==> config.mk <==
export PLATFORM = ihp-sg13g2
export DESIGN_NAME = layer_pingpong_scheduler
export DESIGN_NICKNAME = d
export VERILOG_FILES = /design/src/rtl/layer_ctrl_pkg.sv /design/src/rtl/layer_bank_port_mux.sv /design/src/rtl/layer_pingpong_scheduler.sv
export SDC_FILE = /design/constraint.sdc
export NUM_CORES = 1
export LEC_CHECK = 0
export BUFFER_PORTS_ARGS = -buffer_cell sg13g2_buf_4
export CORE_UTILIZATION = 41
export CTS_CLUSTER_SIZE = 6
export DETAILED_ROUTE_END_ITERATION = 12
export GPL_TIMING_DRIVEN = 0
export HOLD_SLACK_MARGIN = 0.06
export MAX_ROUTING_LAYER = Metal4
export PLACE_DENSITY_LB_ADDON = 0.25
export SLEW_MARGIN = 40
export SYNTH_ARGS = -nofsm -noshare
export SYNTH_HDL_FRONTEND = slang
export SYNTH_HIERARCHICAL = 1
export SYNTH_SLANG_ARGS = --single-unit
==> constraint.sdc <==
create_clock -name clock -period 1 [get_ports clock]
set_input_delay 0.1 -clock clock [delete_from_list [all_inputs] [get_ports clock]]
set_output_delay 0.1 -clock clock [all_outputs]
set_load 0.02 [all_outputs]
==> src/rtl/layer_ctrl_pkg.sv <==
// Shared types for the layer ping-pong scheduler: FSM encodings, bank index,
// debug snapshot struct and the saturating increment used by the stall counter.
package layer_ctrl_pkg;

  typedef enum logic [1:0] {
    P_IDLE = 2'd0,
    P_RUN  = 2'd1,
    P_DONE = 2'd2
  } prod_state_t;

  typedef enum logic [1:0] {
    C_IDLE = 2'd0,
    C_RUN  = 2'd1,
    C_DONE = 2'd2
  } cons_state_t;

  typedef logic bank_idx_t;

  localparam int STALL_WIDTH = 32;

  // Frame counters are zero-extended to 16 bits for observation.
  typedef struct packed {
    prod_state_t prod_state;
    cons_state_t cons_state;
    bank_idx_t   wr_bank;
    bank_idx_t   rd_bank;
    logic [15:0] produced;
    logic [15:0] consumed;
  } ctrl_debug_t;

  function automatic logic [STALL_WIDTH-1:0] sat_inc(input logic [STALL_WIDTH-1:0] value);
    return (value == {STALL_WIDTH{1'b1}}) ? value : value + STALL_WIDTH'(1);
  endfunction

endpackage

==> src/rtl/layer_bank_port_mux.sv <==
// One feature-buffer bank's port select: producer first, then consumer, else idle zeros.
module layer_bank_port_mux #(
  parameter int ADDR_WIDTH = 11
) (
  input  logic                  producer_grant,
  input  logic                  consumer_grant,
  input  logic                  p_rden_a,
  input  logic                  p_rden_b,
  input  logic                  p_wren_a,
  input  logic                  p_wren_b,
  input  logic [ADDR_WIDTH-1:0] p_address_a,
  input  logic [ADDR_WIDTH-1:0] p_address_b,
  input  logic                  c_rden_a,
  input  logic                  c_rden_b,
  input  logic                  c_wren_a,
  input  logic                  c_wren_b,
  input  logic [ADDR_WIDTH-1:0] c_address_a,
  input  logic [ADDR_WIDTH-1:0] c_address_b,
  output logic                  rden_a,
  output logic                  rden_b,
  output logic                  wren_a,
  output logic                  wren_b,
  output logic [ADDR_WIDTH-1:0] address_a,
  output logic [ADDR_WIDTH-1:0] address_b
);

  always_comb begin
    rden_a    = 1'b0;
    rden_b    = 1'b0;
    wren_a    = 1'b0;
    wren_b    = 1'b0;
    address_a = '0;
    address_b = '0;
    if (producer_grant) begin
      rden_a    = p_rden_a;
      rden_b    = p_rden_b;
      wren_a    = p_wren_a;
      wren_b    = p_wren_b;
      address_a = p_address_a;
      address_b = p_address_b;
    end else if (consumer_grant) begin
      rden_a    = c_rden_a;
      rden_b    = c_rden_b;
      wren_a    = c_wren_a;
      wren_b    = c_wren_b;
      address_a = c_address_a;
      address_b = c_address_b;
    end
  end

endmodule

==> src/rtl/layer_pingpong_scheduler.sv <==
// Ping-pong scheduler: producer fills one bank while consumer drains the other.
// Optional stall counter enabled by macro LAYER_PINGPONG_PERF_CNT_EN.
module layer_pingpong_scheduler
  import layer_ctrl_pkg::*;
#(
  parameter int ADDR_WIDTH = 11,
  parameter int NUM_FRAMES = 4
) (
  input  logic                   clock,
  input  logic                   reset,
  input  logic                   enable,
  output logic                   producer_enable,
  output logic                   consumer_enable,
  output logic                   producer_reset,
  output logic                   consumer_reset,
  input  logic                   producer_done,
  input  logic                   consumer_done,
  input  logic                   downstream_ready,
  input  logic                   p_rden_a,
  input  logic                   p_rden_b,
  input  logic                   p_wren_a,
  input  logic                   p_wren_b,
  input  logic [ADDR_WIDTH-1:0]  p_address_a,
  input  logic [ADDR_WIDTH-1:0]  p_address_b,
  input  logic                   c_rden_a,
  input  logic                   c_rden_b,
  input  logic                   c_wren_a,
  input  logic                   c_wren_b,
  input  logic [ADDR_WIDTH-1:0]  c_address_a,
  input  logic [ADDR_WIDTH-1:0]  c_address_b,
  output logic                   bank0_rden_a,
  output logic                   bank0_rden_b,
  output logic                   bank0_wren_a,
  output logic                   bank0_wren_b,
  output logic [ADDR_WIDTH-1:0]  bank0_address_a,
  output logic [ADDR_WIDTH-1:0]  bank0_address_b,
  output logic                   bank1_rden_a,
  output logic                   bank1_rden_b,
  output logic                   bank1_wren_a,
  output logic                   bank1_wren_b,
  output logic [ADDR_WIDTH-1:0]  bank1_address_a,
  output logic [ADDR_WIDTH-1:0]  bank1_address_b,
  output logic [1:0]             bank_full,
  output logic                   all_done,
  output logic [STALL_WIDTH-1:0] stall_cycles,
  output ctrl_debug_t            debug
);

  localparam int CNT_W = $clog2(NUM_FRAMES + 1);
  localparam logic [CNT_W-1:0] FRAMES = CNT_W'(NUM_FRAMES);

  prod_state_t      prod_state;
  cons_state_t      cons_state;
  bank_idx_t        wr_bank;
  bank_idx_t        rd_bank;
  logic [CNT_W-1:0] produced;
  logic [CNT_W-1:0] consumed;
  logic             producer_run_q;
  logic             consumer_run_q;
  logic [1:0]       full_next;
  logic             produce_evt;
  logic             consume_evt;

  // Handshake: a layer's done is only honoured while that layer is in RUN; a
  // consumer frame may start only in a cycle where downstream_ready is high.
  assign producer_enable = (prod_state == P_RUN);
  assign consumer_enable = (cons_state == C_RUN);
  assign producer_reset  = producer_enable & ~producer_run_q;
  assign consumer_reset  = consumer_enable & ~consumer_run_q;
  assign produce_evt     = producer_enable & producer_done;
  assign consume_evt     = consumer_enable & consumer_done;

  // Producer and consumer never own the same bank, so set and clear cannot collide.
  always_comb begin
    full_next = bank_full;
    if (produce_evt) full_next[wr_bank] = 1'b1;
    if (consume_evt) full_next[rd_bank] = 1'b0;
  end

  always_ff @(posedge clock or negedge reset) begin
    if (!reset) begin
      prod_state     <= P_IDLE;
      cons_state     <= C_IDLE;
      wr_bank        <= 1'b0;
      rd_bank        <= 1'b0;
      produced       <= '0;
      consumed       <= '0;
      bank_full      <= 2'b00;
      all_done       <= 1'b0;
      producer_run_q <= 1'b0;
      consumer_run_q <= 1'b0;
    end else begin
      producer_run_q <= producer_enable;
      consumer_run_q <= consumer_enable;
      bank_full      <= full_next;
      case (prod_state)
        P_IDLE: begin
          if (produced == FRAMES) prod_state <= P_DONE;
          else if (enable && !bank_full[wr_bank]) prod_state <= P_RUN;
        end
        P_RUN: begin
          if (producer_done) begin
            prod_state <= P_IDLE;
            wr_bank    <= ~wr_bank;
            produced   <= produced + CNT_W'(1);
          end
        end
        default: prod_state <= P_DONE;
      endcase
      case (cons_state)
        C_IDLE: begin
          if (consumed == FRAMES) begin
            cons_state <= C_DONE;
            all_done   <= 1'b1;
          end else if (enable && bank_full[rd_bank] && downstream_ready) begin
            cons_state <= C_RUN;
          end
        end
        C_RUN: begin
          if (consumer_done) begin
            cons_state <= C_IDLE;
            rd_bank    <= ~rd_bank;
            consumed   <= consumed + CNT_W'(1);
          end
        end
        default: cons_state <= C_DONE;
      endcase
    end
  end

`ifdef LAYER_PINGPONG_PERF_CNT_EN
  logic [STALL_WIDTH-1:0] stall_q;
  logic                   stall_now;

  assign stall_now = enable &&
    ((prod_state == P_IDLE && produced != FRAMES && bank_full[wr_bank]) ||
     (cons_state == C_IDLE && consumed != FRAMES &&
      (!bank_full[rd_bank] || !downstream_ready)));

  always_ff @(posedge clock or negedge reset) begin
    if (!reset) stall_q <= '0;
    else if (stall_now) stall_q <= sat_inc(stall_q);
  end

  assign stall_cycles = stall_q;
`else
  assign stall_cycles = '0;
`endif

  assign debug.prod_state = prod_state;
  assign debug.cons_state = cons_state;
  assign debug.wr_bank    = wr_bank;
  assign debug.rd_bank    = rd_bank;
  assign debug.produced   = 16'(produced);
  assign debug.consumed   = 16'(consumed);

  layer_bank_port_mux #(.ADDR_WIDTH(ADDR_WIDTH)) u_bank0_mux (
    .producer_grant (producer_enable && (wr_bank == 1'b0)),
    .consumer_grant (consumer_enable && (rd_bank == 1'b0)),
    .p_rden_a       (p_rden_a),
    .p_rden_b       (p_rden_b),
    .p_wren_a       (p_wren_a),
    .p_wren_b       (p_wren_b),
    .p_address_a    (p_address_a),
    .p_address_b    (p_address_b),
    .c_rden_a       (c_rden_a),
    .c_rden_b       (c_rden_b),
    .c_wren_a       (c_wren_a),
    .c_wren_b       (c_wren_b),
    .c_address_a    (c_address_a),
    .c_address_b    (c_address_b),
    .rden_a         (bank0_rden_a),
    .rden_b         (bank0_rden_b),
    .wren_a         (bank0_wren_a),
    .wren_b         (bank0_wren_b),
    .address_a      (bank0_address_a),
    .address_b      (bank0_address_b)
  );

  layer_bank_port_mux #(.ADDR_WIDTH(ADDR_WIDTH)) u_bank1_mux (
    .producer_grant (producer_enable && (wr_bank == 1'b1)),
    .consumer_grant (consumer_enable && (rd_bank == 1'b1)),
    .p_rden_a       (p_rden_a),
    .p_rden_b       (p_rden_b),
    .p_wren_a       (p_wren_a),
    .p_wren_b       (p_wren_b),
    .p_address_a    (p_address_a),
    .p_address_b    (p_address_b),
    .c_rden_a       (c_rden_a),
    .c_rden_b       (c_rden_b),
    .c_wren_a       (c_wren_a),
    .c_wren_b       (c_wren_b),
    .c_address_a    (c_address_a),
    .c_address_b    (c_address_b),
    .rden_a         (bank1_rden_a),
    .rden_b         (bank1_rden_b),
    .wren_a         (bank1_wren_a),
    .wren_b         (bank1_wren_b),
    .address_a      (bank1_address_a),
    .address_b      (bank1_address_b)
  );

endmodule

==> out/summary.txt, run 1 <==
========================================================================================
Maximum vdd ir drop                                                              7.23 mV
Number of well taps                                                                    0
Critical path required time                                                      0.90 ns
Period Utilization, post-route                                                      140%
TritonCTS buffer count                                                                 5
Detailed-route vias per instance                                                    4.50
WP data arrival                                                                  1.30 ns
Rel. slew slack                                                                    90.9%
Fraction of synthesized cell area taken by the top area cell type                  25.5%
Slew Viols, Final                                                                      0
Pin count of the biggest net entering global routing                                   9
Length of routed Metal4 wiring                                               597 microns
Max FO, Critical Path                                                                  8
Antenna Nets Post-Route                                                                0
Fraction of final layout cells sized beyond drive strength 1                       34.3%
Via count of the first global-routing pass                                          2363
Worst Reg-to-Reg Cells                                                                 6
Number of antenna diodes                                                               0
Pre-CTS WS                                                                     -0.553 ns
Power density over cell area                                                 473 nW/um^2
Slowest-stage cell, CP                                                      sg13g2_dfrbpq_2
IO Pins                                                                              187
Worst clock skew                                                              0.00235 ns
Max-fanout violation count                                                             0
Min-delay worst type                                                        primary input to async pin
Fin. Hold Viols                                                                        0
Total half-perimeter wirelength after legalization and detailed placement   9720 microns
Average size of a mapped cell                                                 10.9 sq um
Number of unique standard cell types used by synthesis                                26
Maximum capacitance violations                                                         0
Std cell rows                                                                         23
Vertical die dimension                                                       124 microns
Detailed Route Iter0 Violations                                                      152
Delay of the slowest critical-path stage                                         0.19 ns
Weighted congestion reported at the end of routability-driven placement            0.775
Relative area change from synthesis to final layout                                95.7%
Most area-consuming cells after synthesis                                   sg13g2_dfrbpq_1, sg13g2_o21ai_1, sg13g2_buf_1
Number of warnings issued by yosys                                                     5
Overflow after GRT                                                                     0
DRC violations left                                                                    0
Antenna violations before repair                                                       0
Main combinational cell family by area after synthesis                      buffers and inverters
Core area                                                                     7720 sq um
Nature of the critical path endpoint                                          output pin
Violated checks                                                             negative setup slack
Most frequent cell after synthesis                                          sg13g2_buf_1
Final setup violation count                                                           52
Wire length after detailed routing                                          12200 microns
Die W                                                                        124 microns
Netlist area before placement                                                 3270 sq um
TritonCTS clock tree                                                                done
Routed wire per std cell                                                    22.8 microns
RSZ-0062 raised after global routing                                                true
Initial cell density of the core                                                   42.3%
Total number of H-tree levels                                                          2
Flop and latch count out of synthesis                                                 17
Dpl cell area                                                                 5640 sq um
Count of input and output buffers                                                    128
Time the final worst path needs with I/O delays and setup                        1.40 ns
DRT Metal2 WL                                                               6380 microns
Global-route total usage across every layer                                        14.4%
CP cell instances                                                           nand2b_2 > inv_4 > and2_2 > buf_8 > nand2b_2 > buf_8 > buf_16 > buf_16 > o21ai_1 > buf_4
Post-synthesis sequential area ratio                                               25.5%
Synth top cells by count                                                    sg13g2_buf_1, sg13g2_inv_1, sg13g2_nand2_1, sg13g2_o21ai_1, sg13g2_dfrbpq_1
First-pass iteration count of the detailed router                                      4
Synthesized-area fraction occupied by and/or/nand/nor cells                        20.7%
Top flip-flop cell by instance count after synthesis                        sg13g2_dfrbpq_1
Maximum buffer depth of the clock tree                                                 2
Cell class contributing the biggest share of worst-path delay               buffers and inverters
Worst Max-Slew Pin Slew                                                         0.227 ns
Share of the synthesized netlist area taken by xor and xnor gates                  3.55%
Clock insertion delay at the later pin of the skew report                        0.18 ns
Vias                                                                                2402
Final instance area                                                           6390 sq um
Compound-Gate Fraction of Synth Area                                               17.0%
Run status                                                                  complete, but fails checks
Global-route wire length before repair                                      17500 microns
Leak pwr                                                                          160 nW
Startpoint type of the worst setup path                                             flop
Setup WS post-layout                                                           -0.402 ns
F_max                                                                          0.713 GHz
Class of the most critical setup path                                       flop to output pin
Aggregate negative setup slack                                                 -18.31 ns
Number of instances in the synthesized netlist                                       299
CP Buf/Inv Count                                                                       6
Clock-pin slew on the worst setup and hold paths                                 0.04 ns
Cell depth of the worst setup path                                                    10
Library cell occupying the most area in the post-synthesis netlist          sg13g2_dfrbpq_1
Clock sink total                                                                      17
Die area                                                                     15400 sq um
Final Util                                                                         82.8%
Post-layout nets                                                                     591
Root Driver                                                                 sg13g2_buf_4
Multiplexer fraction of the synthesized cell area                                 0.555%
Amount of wire on Metal3 after detailed routing                             5220 microns
========================================================================================
-- final timing paths --
path	to	slack, ns	start
worst max-delay path	bank1_address_a[5]	-0.40	prod_state[1]
worst min-delay path	producer_run_q	0.1	reset
worst max register to register	produced[2]	0.07	prod_state[1]
worst min register to register	all_done	0.29	all_done
max in group asynchronous	all_done	0.35	reset
min in group clock	cons_state[0]	0.11	downstream_ready
-- where the power goes --
group / internal (mW) / switching, mW / total [mW]
clock: 0.192 / 0.162 / 0.355
sequential: 1.27 / 0.210 / 1.48
combinational: 0.631 / 0.555 / 1.19
-- flip-flops by register name, summed over array words and instances (netlist names) --
name and cells:
prod_state 2, rd_bank 1, producer_run_q 1, produced 3
consumed 3, wr_bank 1, bank_full 2, cons_state 2
consumer_run_q 1, all_done 1
-- final cells by class --
| cell class | instances | area, sq um |
|---|---|---|
| fillers | 304 | 1330 |
| multi-input cells | 150 | 1400 |
| flip-flops and latches | 17 | 840 |
| repair buffers | 172 | 2600 |
| tie cells | 58 | 421 |
| inverters | 59 | 327 |
| plain buffers | 70 | 726 |
| clock inverters | 3 | 16.3 |
| clock buffers | 5 | 72.6 |
-- cell usage in the layout (no fill, tap or decap), types with 2 or more instances in the layout --
cell type,count
sg13g2_nand2b_2,3
sg13g2_nand3b_1,2
sg13g2_nor2_1,3
sg13g2_a21o_1,3
sg13g2_o21ai_1,53
sg13g2_dfrbpq_2,4
sg13g2_buf_4,134
sg13g2_or2_1,2
sg13g2_a22oi_1,2
sg13g2_xnor2_1,8
sg13g2_nand2b_1,2
sg13g2_nor2b_2,2
sg13g2_and2_1,3
sg13g2_buf_16,9
sg13g2_nand4_1,3
sg13g2_inv_1,61
sg13g2_nand2_2,5
sg13g2_buf_1,82
sg13g2_dfrbpq_1,13
sg13g2_nor2_2,2
sg13g2_buf_8,17
sg13g2_nand3_1,3
sg13g2_buf_2,5
sg13g2_nand2_1,48
sg13g2_tielo,58
-- what timing repair did --
item	CTS	global route
pin swaps	11	13
setup buffers	23	11
hold endpoints to repair	0	0
hold buffers	0	0
resized for setup	55	21
endpoints found under the setup margin	53	53
-- worst register-to-register path: stages, from the launching register on --
cell	delay (ns)
sg13g2_dfrbpq_2	0.19
sg13g2_nand2b_2	0.15
sg13g2_inv_4	0.04
sg13g2_buf_1	0.07
sg13g2_buf_2	0.10
sg13g2_nand4_1	0.14
sg13g2_xnor2_1	0.12
-- logic make-up after synthesis --
group	count (synthesis)
and+or+nand+nor	82
AOI/OAI and AO/OA	59
xor gates and xnor gates	8
muxes	1
buffers and inverters	131
other	1
DFF	17
-- per-layer routing --
layer	share of wire [%]	GRT usage (%)	vias to the layer above
Metal1	-	-	1278
Metal2	52	26.7	1030
Metal3	43	15.7	94
Metal4	4.9	0.244	0
Metal5	0	-	-
-- through the flow --
stage | total power [mW] | std cells | hold slack [ns]
after detailed placement | 2.59 | 497 | 0.283
final | 3.02 | 534 | 0.0995
after CTS | 2.99 | 526 | 0.0948
after floorplan | 2.00 | 356 | 0.197
after global routing | 3.16 | 534 | 0.0866
after global placement | 2.55 | 484 | 0.276
No activity file was read; power rests on OpenSTA's default activity.
==> run 2, diff against run 1 <==
- PLACE_DENSITY: default -> 0.83
- PLACE_DENSITY_LB_ADDON: 0.25 -> default
==> out/summary.txt, run 2 (synthesized netlist as in run 1, its figures left out) <==
========================================================================================
Area taken by multi-input logic gates                                         1370 sq um
Class of the most critical setup path                                       flop to output pin
Worst clock skew                                                              0.00467 ns
Global-route wire length before repair                                      17200 microns
Reg-to-reg setup timing slack                                                    0.08 ns
Count of hold-fix buffers inserted at cts                                              0
Overflow after GRT                                                                     0
Wire length after detailed routing                                          12100 microns
Leak pwr                                                                          158 nW
Initial cell density of the core                                                   42.3%
Maximum vdd ir drop                                                              5.26 mV
Reg-to-reg critical path endpoint                                            consumed[2]
DRC violations left                                                                    0
Vertical die dimension                                                       124 microns
Max-fanout violation count                                                             0
Number of antenna diodes                                                               0
Weighted congestion reported at the end of routability-driven placement            0.772
Clock-pin slew on the worst setup and hold paths                                 0.04 ns
Maximum capacitance violations                                                         0
Violated checks                                                             negative setup slack
Rel. slew slack                                                                    90.5%
Aggregate negative setup slack                                                 -18.49 ns
RSZ-0062 raised after global routing                                                true
Detailed-route vias per instance                                                    4.44
Fraction of final layout cells sized beyond drive strength 1                       31.9%
Placed insts                                                                         497
Critical path required time                                                      0.90 ns
Number of well taps                                                                    0
Detailed Route Iter0 Violations                                                      140
Pin count of the biggest net entering global routing                                   9
Core area                                                                     7720 sq um
Startpoint of the worst-slack reg-to-reg timing path                        cons_state[0]
Min-delay worst type                                                        primary input to async pin
Time the final worst path needs with I/O delays and setup                        1.42 ns
Setup WS post-layout                                                           -0.417 ns
Leading registers by flop count                                             consumed x3, produced x3
Maximum buffer depth of the clock tree                                                 2
TritonCTS buffer count                                                                 5
Routed wire per std cell                                                    22.7 microns
Top library cells by usage in the layout, fill and taps aside               sg13g2_buf_4, sg13g2_buf_1, sg13g2_inv_1
Die W                                                                        124 microns
WP data arrival                                                                  1.32 ns
F_max                                                                          0.706 GHz
Clock sink total                                                                      17
Fill cell count                                                                      323
Via count of the first global-routing pass                                          2318
Startpoint type of the worst setup path                                             flop
Post-layout nets                                                                     590
Count of input and output buffers                                                    128
Relative area change from synthesis to final layout                                94.6%
First-pass iteration count of the detailed router                                      4
Die area                                                                     15400 sq um
Max FO, Critical Path                                                                  3
Total half-perimeter wirelength after legalization and detailed placement   10100 microns
IO Pins                                                                              187
Fin. Hold Viols                                                                        0
Final setup violation count                                                           54
Nature of the critical path endpoint                                          output pin
Global-route total usage across every layer                                        14.2%
Worst Reg-to-Reg Cells                                                                 5
Std cell rows                                                                         23
Vias                                                                                2368
Clock insertion delay at the later pin of the skew report                        0.19 ns
Period Utilization, post-route                                                      142%
Worst Max-Slew Pin Slew                                                         0.238 ns
Root Driver                                                                 sg13g2_buf_4
Final cell count without fillers                                                     533
Run status                                                                  complete, but fails checks
Antenna violations before repair                                                       0
Total number of H-tree levels                                                          2
Power density over cell area                                                 478 nW/um^2
Slew Viols, Final                                                                      0
Antenna Nets Post-Route                                                                0
Most frequent standard cell in the layout excluding fill and tap cells      sg13g2_buf_4
TritonCTS clock tree                                                                done
Footprint of the flip-flops and latches                                        840 sq um
========================================================================================
## run 2: final cells by class
| cell class | instances | share of cell area, % |
|---|---|---|
| Timing Repair Buffer | 171 | 41.1 |
| Tie cell | 58 | 6.62 |
| Buffer | 70 | 10.9 |
| Clock buffer | 5 | 1.14 |
| Inverter | 59 | 5.14 |
| Multi-Input combinational cell | 150 | 21.6 |
| Sequential cell | 17 | 13.2 |
| Clock inverter | 3 | 0.257 |
## run 2: per-stage QoR
step / setup WS [ns] / util (%) / instance area [sq um] / hold slack [ns] / total power [mW]
after floorplan: -0.123 / - / 3690 / 0.197 / 2.00
after global placement: -0.194 / 71.8 / 5550 / 0.277 / 2.56
after detailed placement: -0.550 / 73.1 / 5640 / 0.283 / 2.60
after CTS: -0.426 / 80.0 / 6180 / 0.0980 / 2.99
after global routing: -0.507 / 82.4 / 6360 / 0.0861 / 3.19
final: -0.417 / 82.4 / 6360 / 0.0982 / 3.04
## run 2: how the worst max path moves through the flow
stage                        startpoint                 end  slack [ns]  depth (start not counted)
after global routing      prod_state[1]  bank1_address_a[5]       -0.51                         10
after CTS                 prod_state[1]  bank1_address_a[5]       -0.43                         10
after detailed placement  prod_state[1]  bank1_address_a[5]       -0.55                         11
after floorplan           prod_state[1]  bank1_address_a[0]       -0.12                          8
after global placement    prod_state[1]  bank1_address_a[5]       -0.19                          9
final                     cons_state[0]           debug[34]       -0.42                         13
## run 2: repair_timing
action | CTS | global route
resized for setup | 48 | 17
setup endpoints to repair | 53 | 54
pin swaps | 10 | 12
setup buffers | 13 | 19
## run 2: routing by layer
layer   global-route usage [%]  wire length (microns)  up-vias
Metal5                       -                      0        -
Metal4                       0                    465        0
Metal3                    15.7                   5110       57
Metal2                    26.3                   6530     1032
Metal1                       -                      -     1279
## run 2: report_power, final
| group | switching, mW | internal [mW] |
|---|---|---|
| Clock | 0.168 | 0.193 |
| Combinational | 0.561 | 0.638 |
| Sequential | 0.208 | 1.27 |
| Total | 0.936 | 2.10 |
## run 2: worst max-delay path, cell delays in order, from the launching register on
cell	delay, ns
sg13g2_dfrbpq_2	0.20
sg13g2_buf_1	0.07
sg13g2_buf_1	0.07
sg13g2_buf_1	0.08
sg13g2_buf_1	0.08
sg13g2_buf_1	0.07
sg13g2_buf_1	0.07
sg13g2_buf_1	0.06
sg13g2_buf_1	0.07
sg13g2_buf_1	0.06
sg13g2_buf_1	0.08
sg13g2_buf_1	0.08
sg13g2_buf_2	0.08
sg13g2_buf_8	0.07
==> run 3, diff against run 2 <==
- RECOVER_POWER: default -> 100
==> out/summary.txt, run 3 (synthesized netlist as in run 1, its figures left out) <==
========================================================================================
Fin. Hold Viols                                                                        0
Fraction of final layout cells sized beyond drive strength 1                       31.0%
TritonCTS buffer count                                                                 5
Top library cells by usage in the layout, fill and taps aside               sg13g2_buf_4, sg13g2_buf_1, sg13g2_inv_1
Reg-to-reg critical path endpoint                                            consumed[2]
Pin count of the biggest net entering global routing                                   9
Number of antenna diodes                                                               0
Vias                                                                                2379
Count of input and output buffers                                                    128
Leading registers by flop count                                             consumed x3, produced x3
Clock insertion delay at the later pin of the skew report                        0.19 ns
Total half-perimeter wirelength after legalization and detailed placement   10100 microns
Class of the most critical setup path                                       flop to output pin
Aggregate negative setup slack                                                 -18.46 ns
First-pass iteration count of the detailed router                                      4
Run status                                                                  complete, but fails checks
Total power of the final layout                                                  2.99 mW
Reg-to-reg setup timing slack                                                    0.08 ns
Post-layout nets                                                                     590
Worst Max-Slew Pin Slew                                                         0.235 ns
Detailed Route Iter0 Violations                                                      130
Nature of the critical path endpoint                                          output pin
Detailed-route vias per instance                                                    4.46
Total number of H-tree levels                                                          2
Vertical die dimension                                                       124 microns
Maximum capacitance violations                                                         0
Clock sink total                                                                      17
Number of well taps                                                                    0
Worst clock skew                                                              0.00435 ns
WP data arrival                                                                  1.31 ns
Placed insts                                                                         497
Destination of the critical timing path                                        debug[34]
Antenna Nets Post-Route                                                                0
Startpoint type of the worst setup path                                             flop
Global-route total usage across every layer                                        14.2%
Core area                                                                     7720 sq um
Count of hold-fix buffers inserted at cts                                              0
Max-fanout violation count                                                             0
Die W                                                                        124 microns
Maximum buffer depth of the clock tree                                                 2
Leak pwr                                                                          159 nW
Final cell count without fillers                                                     533
Die area                                                                     15400 sq um
Overflow after GRT                                                                     0
Power density over cell area                                                 473 nW/um^2
RSZ-0062 raised after global routing                                                true
Wire length after detailed routing                                          12100 microns
Global-route wire length before repair                                      17200 microns
Via count of the first global-routing pass                                          2318
Pre-CTS WS                                                                     -0.550 ns
Startpoint of the worst-slack reg-to-reg timing path                        cons_state[0]
Initial cell density of the core                                                   42.3%
Violated checks                                                             negative setup slack
Critical path required time                                                      0.90 ns
IO Pins                                                                              187
Maximum vdd ir drop                                                              5.27 mV
Critical path launch point                                                  cons_state[0]
Root Driver                                                                 sg13g2_buf_4
Final Util                                                                         81.9%
DRC violations left                                                                    0
Antenna violations before repair                                                       0
Weighted congestion reported at the end of routability-driven placement            0.772
Min-delay worst type                                                        primary input to flop
Setup WS post-layout                                                           -0.412 ns
Max FO, Critical Path                                                                  3
Period Utilization, post-route                                                      141%
Final setup violation count                                                           54
Worst Reg-to-Reg Cells                                                                 5
Most frequent standard cell in the layout excluding fill and tap cells      sg13g2_buf_4
Clock-pin slew on the worst setup and hold paths                                 0.04 ns
F_max                                                                          0.708 GHz
Relative area change from synthesis to final layout                                93.4%
Routed wire per std cell                                                    22.7 microns
Rel. slew slack                                                                    90.6%
Slew Viols, Final                                                                      0
Std cell rows                                                                         23
TritonCTS clock tree                                                                done
Time the final worst path needs with I/O delays and setup                        1.41 ns
========================================================================================
==> run 3: cell types whose count changed in the layout (fill, tap and decap cells not counted) <==
cell          previous run  this run
sg13g2_buf_4           131       126
sg13g2_buf_1            88        93
==> run 3: worst min path at each step <==
stage / slack, ns / cells past startpoint / end / startpoint
after floorplan: 0.20 / 0 / all_done / reset
after global placement: 0.28 / 1 / all_done / all_done
after detailed placement: 0.28 / 1 / all_done / all_done
after CTS: 0.1 / 1 / wr_bank / reset
after global routing: 0.1 / 3 / cons_state[0] / downstream_ready
final: 0.10 / 3 / cons_state[0] / downstream_ready
==> run 3: worst max-delay path, stage by stage (launching register included) <==
cell and delay [ns]:
sg13g2_dfrbpq_2 0.20, sg13g2_buf_1 0.07, sg13g2_buf_1 0.07, sg13g2_buf_1 0.07, sg13g2_buf_1 0.08, sg13g2_buf_1 0.07, sg13g2_buf_1 0.07, sg13g2_buf_1 0.06
sg13g2_buf_1 0.07, sg13g2_buf_1 0.06, sg13g2_buf_1 0.08, sg13g2_buf_1 0.08, sg13g2_buf_2 0.08, sg13g2_buf_8 0.07
==> run 3: what timing repair did <==
action	in CTS	in global routing
pin swaps	10	12
endpoints found under the setup margin	53	54
gates resized for setup	48	17
setup buffers	13	19
==> run 3: final cells by class <==
type / instances / area [sq um]
flip-flops and latches: 17 / 840
tie cells: 58 / 421
plain buffers: 70 / 693
clock buffers: 5 / 72.6
repair buffers: 171 / 2580
fillers: 328 / 1400
inverters: 59 / 327
multi-input cells: 150 / 1370
clock inverters: 3 / 16.3
==> run 3: stage by stage <==
stage                     hold slack, ns  area [sq um]
final                              0.101          6320
after global routing              0.0978          6320
after global placement             0.277          5550
after floorplan                    0.197          3690
after detailed placement           0.283          5640
after CTS                         0.0980          6180
==> run 3: layer usage <==
| layer | vias to the layer above | track usage, % | wire (microns) |
|---|---|---|---|
| Metal5 | - | - | 0 |
| Metal4 | 0 | 0 | 434 |
| Metal3 | 52 | 15.7 | 5130 |
| Metal2 | 1048 | 26.3 | 6550 |
| Metal1 | 1279 | - | - |
==> run 3: power by group <==
part | total, mW | switching, mW | internal (mW)
Sequential | 1.48 | 0.202 | 1.27
Clock | 0.360 | 0.168 | 0.193
Combinational | 1.15 | 0.562 | 0.590
Total | 2.99 | 0.932 | 2.06
